## config.mk

```make
export PLATFORM = asap7
export DESIGN_NAME = eu_operand_fetch
export DESIGN_NICKNAME = d
export VERILOG_FILES = /design/src/rtl/pkg_dtypes.sv /design/src/rtl/eu_operand_fetch_slot.sv /design/src/rtl/eu_operand_fetch.sv
export SDC_FILE = /design/constraint.sdc
export NUM_CORES = 1
export LEC_CHECK = 0
export BUFFER_PORTS_ARGS = -buffer_cell BUFx2_ASAP7_75t_R
export CAP_MARGIN = 15
export CORE_UTILIZATION = 51
export CORNER = TC
export DETAILED_ROUTE_END_ITERATION = 6
export MAX_ROUTING_LAYER = M5
export PLACE_DENSITY = 0.94
export RECOVER_POWER = 25
export SYNTH_ARGS = -nofsm -noshare
export SYNTH_HDL_FRONTEND = slang
export SYNTH_SLANG_ARGS = --single-unit
```

## constraint.sdc

```tcl
# times in ps, capacitances in fF
create_clock -name clk -period 341 [get_ports clk]
set_clock_uncertainty 20 [all_clocks]
set_input_delay 17.05 -clock clk [delete_from_list [all_inputs] [get_ports clk]]
set_output_delay 17.05 -clock clk [all_outputs]
set_load 2 [all_outputs]
```

## src/rtl/pkg_dtypes.sv

```systemverilog
// Shared exec-unit datatypes: local-address/data words, the issued-op bundle and
// the operand-fetch FSM states.
package pkg_dtypes;

   localparam int ALU_LOCAL_ADDR_W = 8;
   localparam int EXEC_UNIT_DATA_W = 16;
   localparam int EU_OPC_W         = 4;

   typedef logic [ALU_LOCAL_ADDR_W-1:0] type_alu_local_addr;
   typedef logic [EXEC_UNIT_DATA_W-1:0] type_exec_unit_data;

   typedef struct packed {
      logic [EU_OPC_W-1:0] opcode;
      type_exec_unit_data  op0;
      type_exec_unit_data  op1;
      type_alu_local_addr  dest;
   } type_eu_issue_op;

   typedef enum logic [1:0] {
      IDLE  = 2'd0,
      FETCH = 2'd1,
      ISSUE = 2'd2
   } type_eu_fetch_state;

endpackage

```

## src/rtl/eu_operand_fetch_slot.sv

```systemverilog
// One operand slot: holds a y-buffer read request until a response arrives after
// the read latency has elapsed, then captures the data exactly once.
module eu_operand_slot
   import pkg_dtypes::*;
#(
   parameter int RD_LATENCY = 1
) (
   input  logic               clk,
   input  logic               reset_n,
   input  logic               start_i,
   input  logic               fetch_i,
   input  logic               preset_got_i,
   input  type_exec_unit_data preset_data_i,
   input  logic               success_i,
   input  type_exec_unit_data data_i,
   output logic               req_valid_o,
   output logic               got_o,
   output logic               got_next_o,
   output type_exec_unit_data data_o
);

   localparam int LAT_W = (RD_LATENCY > 0) ? $clog2(RD_LATENCY + 1) : 1;

   logic [LAT_W-1:0]   lat_q, lat_d;
   logic               got_q, got_d;
   type_exec_unit_data data_q, data_d;
   logic               lat_open;
   logic               capture;

   always_comb begin
      lat_open = (int'(lat_q) >= RD_LATENCY);
      capture  = fetch_i & lat_open & success_i & ~got_q;
      lat_d    = lat_q;
      got_d    = got_q;
      data_d   = data_q;
      if (start_i) begin
         lat_d  = '0;
         got_d  = preset_got_i;
         data_d = preset_data_i;
      end else begin
         if (fetch_i && !lat_open) begin
            lat_d = lat_q + LAT_W'(1);
         end
         // A captured operand is frozen until the next op starts.
         if (capture) begin
            got_d  = 1'b1;
            data_d = data_i;
         end
      end
   end

   always_ff @(posedge clk or negedge reset_n) begin
      if (!reset_n) begin
         lat_q  <= '0;
         got_q  <= 1'b0;
         data_q <= '0;
      end else begin
         lat_q  <= lat_d;
         got_q  <= got_d;
         data_q <= data_d;
      end
   end

   assign req_valid_o = fetch_i & ~got_q;
   assign got_o       = got_q;
   assign got_next_o  = got_d;
   assign data_o      = data_q;

endmodule

```

## src/rtl/eu_operand_fetch.sv

```systemverilog
// Operand-fetch issue stage: accepts one decoded op, fetches op0/op1 from the
// y-buffer with unlimited retries, then offers the complete op to the ALU.
module eu_operand_fetch
   import pkg_dtypes::*;
#(
   parameter int RD_LATENCY = 1,
   parameter int OPC_WIDTH  = EU_OPC_W,
   parameter int STALL_BITS = 8
) (
   input  logic                  clk,
   input  logic                  reset_n,
   input  logic                  instr_valid_i,
   output logic                  instr_ready_o,
   input  logic [OPC_WIDTH-1:0]  instr_opcode_i,
   input  type_alu_local_addr    instr_op0_addr_i,
   input  type_alu_local_addr    instr_op1_addr_i,
   input  logic                  instr_op1_is_imm_i,
   input  type_exec_unit_data    instr_imm_i,
   input  type_alu_local_addr    instr_dest_addr_i,
   output type_alu_local_addr    op0_req_addr_o,
   output logic                  op0_req_addr_valid_o,
   output type_alu_local_addr    op1_req_addr_o,
   output logic                  op1_req_addr_valid_o,
   input  type_exec_unit_data    op0_data_i,
   input  logic                  op0_data_success_i,
   input  type_exec_unit_data    op1_data_i,
   input  logic                  op1_data_success_i,
   output logic                  alu_valid_o,
   input  logic                  alu_ready_i,
   output logic [OPC_WIDTH-1:0]  alu_opcode_o,
   output type_exec_unit_data    alu_op0_o,
   output type_exec_unit_data    alu_op1_o,
   output type_alu_local_addr    alu_dest_addr_o,
   output logic [STALL_BITS-1:0] stall_count_o,
   output type_eu_fetch_state    state_dbg_o
);

   // Handshakes: a transfer happens on a rising edge where valid and ready are both
   // high; valid never depends on ready, and payload is held while valid waits.

   type_eu_fetch_state    state_q, state_d;
   logic [OPC_WIDTH-1:0]  opcode_q, opcode_d;
   type_alu_local_addr    op0_addr_q, op0_addr_d;
   type_alu_local_addr    op1_addr_q, op1_addr_d;
   type_alu_local_addr    dest_q, dest_d;
   logic [STALL_BITS-1:0] stall_q, stall_d;

   logic               start;
   logic               fetch;
   logic               got0, got1, got0_next, got1_next;
   type_exec_unit_data op0_data, op1_data;
   type_eu_issue_op    issue_op;

   always_comb begin
      state_d       = state_q;
      opcode_d      = opcode_q;
      op0_addr_d    = op0_addr_q;
      op1_addr_d    = op1_addr_q;
      dest_d        = dest_q;
      stall_d       = stall_q;
      start         = 1'b0;
      fetch         = 1'b0;
      instr_ready_o = 1'b0;
      alu_valid_o   = 1'b0;
      case (state_q)
         IDLE: begin
            instr_ready_o = 1'b1;
            if (instr_valid_i) begin
               start      = 1'b1;
               opcode_d   = instr_opcode_i;
               op0_addr_d = instr_op0_addr_i;
               op1_addr_d = instr_op1_addr_i;
               dest_d     = instr_dest_addr_i;
               stall_d    = '0;
               state_d    = FETCH;
            end
         end
         FETCH: begin
            fetch = 1'b1;
            if (stall_q != '1) begin
               stall_d = stall_q + STALL_BITS'(1);
            end
            // Same-cycle capture of the last outstanding operand still issues next.
            if (got0_next && got1_next) begin
               state_d = ISSUE;
            end
         end
         ISSUE: begin
            alu_valid_o = 1'b1;
            if (alu_ready_i) begin
               state_d = IDLE;
            end
         end
         default: state_d = IDLE;
      endcase
   end

   always_ff @(posedge clk or negedge reset_n) begin
      if (!reset_n) begin
         state_q    <= IDLE;
         opcode_q   <= '0;
         op0_addr_q <= '0;
         op1_addr_q <= '0;
         dest_q     <= '0;
         stall_q    <= '0;
      end else begin
         state_q    <= state_d;
         opcode_q   <= opcode_d;
         op0_addr_q <= op0_addr_d;
         op1_addr_q <= op1_addr_d;
         dest_q     <= dest_d;
         stall_q    <= stall_d;
      end
   end

   eu_operand_slot #(.RD_LATENCY(RD_LATENCY)) u_slot0 (
      .clk           (clk),
      .reset_n       (reset_n),
      .start_i       (start),
      .fetch_i       (fetch),
      .preset_got_i  (1'b0),
      .preset_data_i ('0),
      .success_i     (op0_data_success_i),
      .data_i        (op0_data_i),
      .req_valid_o   (op0_req_addr_valid_o),
      .got_o         (got0),
      .got_next_o    (got0_next),
      .data_o        (op0_data)
   );

   // An immediate op1 is preloaded as already captured, so only op0 is fetched.
   eu_operand_slot #(.RD_LATENCY(RD_LATENCY)) u_slot1 (
      .clk           (clk),
      .reset_n       (reset_n),
      .start_i       (start),
      .fetch_i       (fetch),
      .preset_got_i  (instr_op1_is_imm_i),
      .preset_data_i (instr_op1_is_imm_i ? instr_imm_i : '0),
      .success_i     (op1_data_success_i),
      .data_i        (op1_data_i),
      .req_valid_o   (op1_req_addr_valid_o),
      .got_o         (got1),
      .got_next_o    (got1_next),
      .data_o        (op1_data)
   );

   always_comb begin
      issue_op.opcode = EU_OPC_W'(opcode_q);
      issue_op.op0    = op0_data;
      issue_op.op1    = op1_data;
      issue_op.dest   = dest_q;
   end

   assign op0_req_addr_o  = op0_addr_q;
   assign op1_req_addr_o  = op1_addr_q;
   assign alu_opcode_o    = OPC_WIDTH'(issue_op.opcode);
   assign alu_op0_o       = issue_op.op0;
   assign alu_op1_o       = issue_op.op1;
   assign alu_dest_addr_o = issue_op.dest;
   assign stall_count_o   = stall_q;
   assign state_dbg_o     = state_q;

endmodule

```

==> summary.md, run 1 <==
| Metric | Value |
|---|---|
| Status | `completed` |
| Layout Nets | `915` |
| Max Fanout on Critical Path | `29` |
| PortBufs | `between 150 and 200` |
| H-tree Lvls | `3` |
| Residual DRC | `0` |
| Vias per cell | `between 5 and 6` |
| Routed wire per std cell | `between 1.5 and 2 um` |
| CTS Root Cell | `BUFx2` |
| Die ar. | `between 100 and 150 um2` |
| Synth warn | `1` |
| Commonest cells after routing, fill and taps aside | `394 x BUFx2, 75 x INVx1, 74 x DFFASRHQNx1, 74 x TIEHIx1, 52 x AO21x1` |
| Antenna-violating nets left | `0` |
| Final setup viols | `0` |
| Register area | `roughly 28 um2` |
| Area after DPL | `roughly 69 um2` |
| Syn avg cell area | `0.1405 um2` |
| Clock Tree Buf Depth | `2` |
| ANT cells | `0` |
| Mapped cell area | `approximately 53 um2` |
| Total Routed Length | `about 1.7 mm` |
| Starting Density | `between 50% and 60%` |
| F_max | `3013 MHz` |
| Via Count | `about 5500` |
| Share of cells above drive strength 1 | `58.18%` |
| Clock buffer count from CTS | `9` |
| Ports | `157` |
| Vias in the first global route | `4971` |
| Initial drt markers | `between 90 and 100` |
| Share of the yosys chip area belonging to registers | `~53%` |
| Drt pass-1 iters | `4` |
| Slew at the pin with the worst max-slew slack | `183.8 ps` |
| Clock-pin slew on the worst setup and hold paths | `between 30 and 40 ps` |
| CTS tree | `built` |
| CP Buf/Inv Count | `2` |
| Pwr per Cell Area | `~17000 nW/um2` |
| Distinct cell type count after synthesis | `26` |
| Commonest non-fill, non-tap cell in the layout | `BUFx2` |
| Critical Path Start Type | `flop` |
| Die Y | `12.19 um` |
| Chip width | `between 10 and 15 um` |
| Crit Path Class | `flop to flop` |
| Final HPWL DP | `approximately 910 um` |
| Slew margin rel. | `a little over two fifths` |
| Core box area | `101.4 um2` |
| Critical Path Max Stage Delay | `just over 100 ps` |
| Max cap viols | `0` |
| Design area | `~87 um2` |
| CP cell instances | `AND3x1 > BUFx6f > AND3x1 > AO21x1 > BUFx2 > OA21x2` |
| Post-Synthesis Cells | `roughly 380` |
| FF+latch count, synth | `74` |
| RSZ-0062 raised after global routing | `no` |
| First-pass GRT wire length | `roughly 2.3 mm` |
| Area occupied by multi-input gates | `19.52 um2` |
| Clock Latency Late Sink | `between 60 and 70 ps` |
| Overall overflow remaining after global route | `0` |
| Fill cell count | `between 300 and 400` |
| Most frequent CP cell | `AND3x1` |
| Crit end category | `flop` |
| Crit path time final | `about 330 ps` |
| Min-delay worst type | `primary input to flop` |
| Largest net degree at the start of global routing | `45` |
| Area growth syn-to-layout | `64.28%` |
| Fin crit share | `approximately 97%` |
| Final Max Tran Viols | `0` |
| Global Route Usage Sum | `between 10% and 20%` |
| WP data required | `about 370 ps` |
| Critical path's slowest cell | `DFFASRHQNx1` |
| Final hold violation count | `0` |
| Sink Count | `74` |
| Row cnt | `37` |
| Arrival @ worst endpoint | `360 ps` |
| VDD IR max | `7.975 mV` |
| Final Wtd Congestion | `slightly above 0.6` |
| Leakage | `roughly 66 nW` |
| Crit-path leading delay family | `flip-flops` |
| Setup TNS | `0 ps` |
==> state kept, by name, summed over array words and instances, names as in the netlist, 2 cells and up <==
signal and flops:
stall_count_o 8, op1_req_addr_o 8, alu_dest_addr_o 8, state_dbg_o 2
u_slot1.data_o 16, op0_req_addr_o 8, u_slot0.data_o 16, alu_opcode_o 4
==> report_power, final <==
group	internal [W]	switching (W)
registers	0.000410	0.0000819
clock network	0.0000829	0.0000889
logic	0.000421	0.000409
==> worst register-to-register path, delay by kind of cell, from the launching register on <==
kind / cells / stage delay [ps]
compound gates: 2 / 38
simple gates: 2 / 101
flops: 1 / 104
buf+inv: 2 / 53
==> through the flow <==
| stage | utilization, % | hold slack, ps | setup slack [ps] | power [W] | cells |
|---|---|---|---|---|---|
| 4_1_cts | 79.34 | -36.09 | 12.78 | 0.001430 | 820 |
| 3_3_place_gp | 67.68 | 24.08 | 42.98 | 0.001178 | 666 |
| 6_report | 85.83 | 5.805 | 9.150 | 0.001494 | 911 |
| 3_5_place_dp | 67.68 | 24.44 | 36.04 | 0.001192 | 666 |
| 5_1_grt | 85.83 | 3.912 | 3.295 | 0.001540 | 911 |
| 2_1_floorplan | - | -24.11 | 55.45 | 0.001006 | 450 |
==> timing repair <==
item / 4_1_cts / 5_1_grt
setup buffers: 0 / 1
gates resized for setup: 0 / 0
hold buffers: 138 / 90
endpoints found under the hold margin: 95 / 36
endpoints found under the setup margin: 0 / 8
==> metal layers <==
| layer | up-vias | wire (um) | GRT usage [%] |
|---|---|---|---|
| M1 | 2034 | - | - |
| M3 | 479 | 941 | 27.76 |
| M2 | 2815 | 455 | 22.38 |
| M6 | 0 | 0 | - |
| M5 | 0 | 110 | 5.915 |
| M7 | - | 0 | - |
| M4 | 126 | 184 | 3.395 |
==> cells by family (layout without fill, tap and decap cells) <==
logic type / Yosys count / after routing / synth area share, %
flip-flops: 74 / 74 / 52.94
buffers and inverters: 97 / 484 / 10.13
other: 1 / 74 / 0.08255
AND/OR/NAND/NOR: 92 / 92 / 15.66
AO/OA/AOI/OAI: 113 / 113 / 21.19
==> cells in the mapped netlist <==
cell / count / share of area, %
OR2x2: 4 / 0.66
AND2x2: 34 / 5.6
OAI21x1: 20 / 4.4
NAND2x1: 18 / 3.0
BUFx12f: 1 / 0.50
BUFx6f: 2 / 0.55
AND5x1: 1 / 0.22
BUFx2: 11 / 1.5
OR3x1: 1 / 0.17
BUFx3: 7 / 1.2
AO21x1: 52 / 8.6
INVx6: 1 / 0.22
AO32x2: 1 / 0.25
OA211x2: 3 / 0.66
NAND2x2: 2 / 0.55
NOR2x1: 3 / 0.50
DFFASRHQNx1: 74 / 53
INVx1: 75 / 6.2
AO32x1: 1 / 0.22
OA21x2: 34 / 6.5
AND3x1: 22 / 3.6
TIEHIx1: 1 / 0.083
OR4x1: 5 / 0.96
AO22x1: 1 / 0.25
AOI22x1: 1 / 0.28
AND4x1: 2 / 0.39
==> layout make-up <==
type	instances	share of cell area, %
multi-input cells	205	22.43
tie cells	74	3.719
clock inverters	2	0.2010
repair buffers	392	33.22
flip-flops and latches	74	32.23
well taps	74	2.479
inverters	76	3.903
clock buffers	14	1.826
==> worst paths after layout <==
kind / from / endpoint / slack [ps] / cells past startpoint
max in group asynchronous: reset_n / u_slot1.data_o[15] / 211 / 6
max reg2reg: state_dbg_o[1] / u_slot1.data_o[3] / 9 / 6
min in group asynchronous: reset_n / u_slot0.data_o[10] / 10 / 5
min: op0_data_success_i / u_slot0.got_o / 6 / 6
max: state_dbg_o[1] / u_slot1.data_o[3] / 9 / 6
min reg2reg: u_slot0.lat_q / u_slot0.lat_q / 36 / 1
Note: power is estimated with default switching activity, not from simulation.
==> inputs of run 2 (changes only) <==
==> constraint.sdc (replaced) <==
# times in ps, capacitances in fF
create_clock -name clk -period 340 [get_ports clk]
set_clock_uncertainty 20 [all_clocks]
set_input_delay 17 -clock clk [delete_from_list [all_inputs] [get_ports clk]]
set_output_delay 17 -clock clk [all_outputs]
set_load 2 [all_outputs]
==> run 2 against run 1 <==
Against the previous run:
- hold slack better by 0.58 ps
- critical path depth is 2 higher
- first-iteration DRC count is 13% higher
- count of clock-buffer cells in the layout stayed put
- non-clock buffer count is 3 lower
- wire length is 1.3% lower
- core utilization is 0.75 points lower
- combinational power is 5.1% higher
- register-to-register slack worse by 9 ps
- critical endpoint is now u_slot1.data_o[10]
- largest power group unchanged
==> summary.md, run 2 (synthesized netlist as in run 1, its figures left out) <==
| Metric | Value |
|---|---|
| Slew at the pin with the worst max-slew slack | `182.3 ps (was 183.8 ps)` |
| Hold Crit Depth | `6 (unchanged)` |
| Leakage | `64.45 nW (was 65.59 nW)` |
| Most frequent CP cell | `BUFx2 (was AND3x1)` |
| Routed wl M4 | `176 um (was 184 um)` |
| Most Crowded Layer GR | `M3 (unchanged)` |
| Min-Delay Startpoint | `alu_ready_i (was op0_data_success_i)` |
| CP Buf/Inv Count | `4 (was 2)` |
| Area occupied by multi-input gates | `19.54 um2 (was 19.52 um2)` |
| Drt pass-1 iters | `4 (unchanged)` |
| WP depth | `8 (was 6)` |
| Critical Path Start Type | `flop (unchanged)` |
| Fin crit share | `99.92% (was 97.32%)` |
| Largest net degree at the start of global routing | `44 (was 45)` |
| ANT cells | `0 (unchanged)` |
| WP data required | `366 ps (was 369 ps)` |
| Starting Density | `52.24% (unchanged)` |
| F_max | `2943 MHz (was 3013 MHz)` |
| Clock buffer count from CTS | `9 (unchanged)` |
| Design area | `86.28 um2 (was 87.04 um2)` |
| Antenna-violating nets left | `0 (unchanged)` |
| Vias in the first global route | `4975 (was 4971)` |
| Max cap viols | `0 (unchanged)` |
| Crit-path leading delay family | `buffers and inverters (was flip-flops)` |
| Final Wtd Congestion | `0.6176 (was 0.6081)` |
| Final HPWL DP | `913.4 um (was 908.2 um)` |
| Row cnt | `37 (unchanged)` |
| Via Count | `5458 (was 5454)` |
| Core box area | `101.4 um2 (unchanged)` |
| Sink Count | `74 (unchanged)` |
| H-tree Lvls | `3 (unchanged)` |
| Area growth syn-to-layout | `62.85% (was 64.28%)` |
| CP cell instances | `BUFx3 > AND3x2 > BUFx10 > AND3x1 > AO21x1 > BUFx2 > OA21x2 > BUFx2 (was AND3x1 > BUFx6f > AND3x1 > AO21x1 > BUFx2 > OA21x2)` |
| Final setup viols | `0 (unchanged)` |
| Die Y | `12.19 um (unchanged)` |
| CTS Root Cell | `BUFx2 (unchanged)` |
| Crit path from | `state_dbg_o[0] (was state_dbg_o[1])` |
| Critical Path Max Stage Delay | `81 ps (was 104 ps)` |
| Crit path time final | `339.7 ps (was 331.8 ps)` |
| Placed insts | `667 (was 666)` |
| Crit end category | `flop (unchanged)` |
| Clock-pin slew on the worst setup and hold paths | `32 ps (was 37 ps)` |
| Commonest non-fill, non-tap cell in the layout | `BUFx2 (unchanged)` |
| Cells on worst reg2reg path | `8 (was 6)` |
| Worst flop-to-flop path startpoint | `state_dbg_o[0] (was state_dbg_o[1])` |
| Status | `completed (unchanged)` |
| Setup slack after placement | `17.25 ps (was 36.04 ps)` |
| CTS tree | `built (unchanged)` |
| Clock Latency Late Sink | `62 ps (was 64 ps)` |
| Total Routed Length | `1.670 mm (was 1.692 mm)` |
| First-pass GRT wire length | `2.294 mm (was 2.313 mm)` |
| Overall overflow remaining after global route | `0 (unchanged)` |
| Clock Tree Buf Depth | `2 (unchanged)` |
| Routing usage on M4 | `2.994% (was 3.395%)` |
| Final Max Tran Viols | `0 (unchanged)` |
| Global Route Usage Sum | `15.57% (was 15.93%)` |
| Chip width | `12.19 um (unchanged)` |
| PortBufs | `156 (unchanged)` |
| Layout Nets | `912 (was 915)` |
| Pwr per Cell Area | `17270 nW/um2 (was 17170 nW/um2)` |
| Fill cell count | `406 (was 382)` |
| Setup TNS | `0 ps (unchanged)` |
| M3 Use GR | `27.18% (was 27.76%)` |
| Die ar. | `148.6 um2 (unchanged)` |
| Commonest cells after routing, fill and taps aside | `393 x BUFx2, 75 x INVx1, 74 x DFFASRHQNx1, 74 x TIEHIx1, 52 x AO21x1 (was 394 x BUFx2, 75 x INVx1, 74 x DFFASRHQNx1, 74 x TIEHIx1, 52 x AO21x1)` |
| VDD IR max | `8.971 mV (was 7.975 mV)` |
| GRT M2 Usage | `22.71% (was 22.38%)` |
| Area after DPL | `68.67 um2 (was 68.64 um2)` |
| Min-delay worst type | `primary input to flop (unchanged)` |
| Vias per cell | `6.024 (was 5.987)` |
| Critical path's slowest cell | `DFFASRHQNx1 (unchanged)` |
| Crit Path Class | `flop to flop (unchanged)` |
| Routed wire per std cell | `1.843 um (was 1.857 um)` |
| Slew margin rel. | `43.03% (was 42.56%)` |
| Wl on M2 | `480 um (was 455 um)` |
| Arrival @ worst endpoint | `365 ps (was 360 ps)` |
| Initial drt markers | `106 (was 94)` |
| Register area | `28.05 um2 (unchanged)` |
| Max Fanout on Critical Path | `29 (unchanged)` |
| Final core utilization | `85.08% (was 85.83%)` |
| Worst setup margin | `0.2613 ps (was 9.150 ps)` |
| Residual DRC | `0 (unchanged)` |
| Ports | `157 (unchanged)` |
| Share of cells above drive strength 1 | `58.05% (was 58.18%)` |
| M3 WL | `902 um (was 941 um)` |
| Non-Filler Instances | `906 (was 911)` |
| Final hold violation count | `0 (unchanged)` |
-- run 2: cell count changes in the layout (fill, tap and decap cells not counted), sizes merged --
| cell | before | now |
|---|---|---|
| BUF | 406 | 403 |
| INV | 78 | 76 |
-- run 2: per-stage QoR --
step                total power [W]  hold WS (ps)
global placement           0.001185         24.18
global route               0.001538         1.301
detailed placement         0.001200         24.25
CTS                        0.001392        -29.55
finish                     0.001490         6.386
floorplan                  0.001009        -24.16
-- run 2: timing repair --
action | CTS | global route
gates resized for setup | 0 | 2
setup endpoints to repair | 0 | 1
hold endpoints to repair | 95 | 38
hold buffers | 139 | 84
setup buffers | 0 | 2
-- run 2: worst paths after layout --
kind | slack (ps) | endpoint
max | 0.3 | u_slot1.data_o[10]
min | 6 | state_dbg_o[1]
max reg2reg | 0.3 | u_slot1.data_o[10]
min reg2reg | 35 | u_slot0.lat_q
max in group asynchronous | 221 | state_dbg_o[1]
min in group asynchronous | 19 | u_slot1.data_o[6]
-- run 2: cell type report --
cell class / count / area share (%)
Sequential cell: 74 / 32.51
Tie cell: 74 / 3.751
Inverter: 76 / 3.937
Multi-Input combinational cell: 205 / 22.64
Tap cell: 74 / 2.501
Clock buffer: 14 / 1.301
Timing Repair Buffer: 389 / 33.36
-- run 2: power by group --
part           internal (W)  leakage, nW  total (W)  switching (W)
sequential         0.000412         12.6   0.000490      0.0000782
combinational      0.000451         50.7   0.000872       0.000421
clock             0.0000477         1.13   0.000128      0.0000801
-- run 2: tightest hold or removal path: cells and delay by family --
family / cells / cell delay (ps)
AO/OA/AOI/OAI: 1 / 22
buffers and inverters: 5 / 68
-- run 2: metal layers --
metal	vias to the layer above	share of wire (%)
M1	2026	-
M7	-	0
M4	122	11
M6	0	0
M2	2849	29
M3	461	54
M5	0	6.6
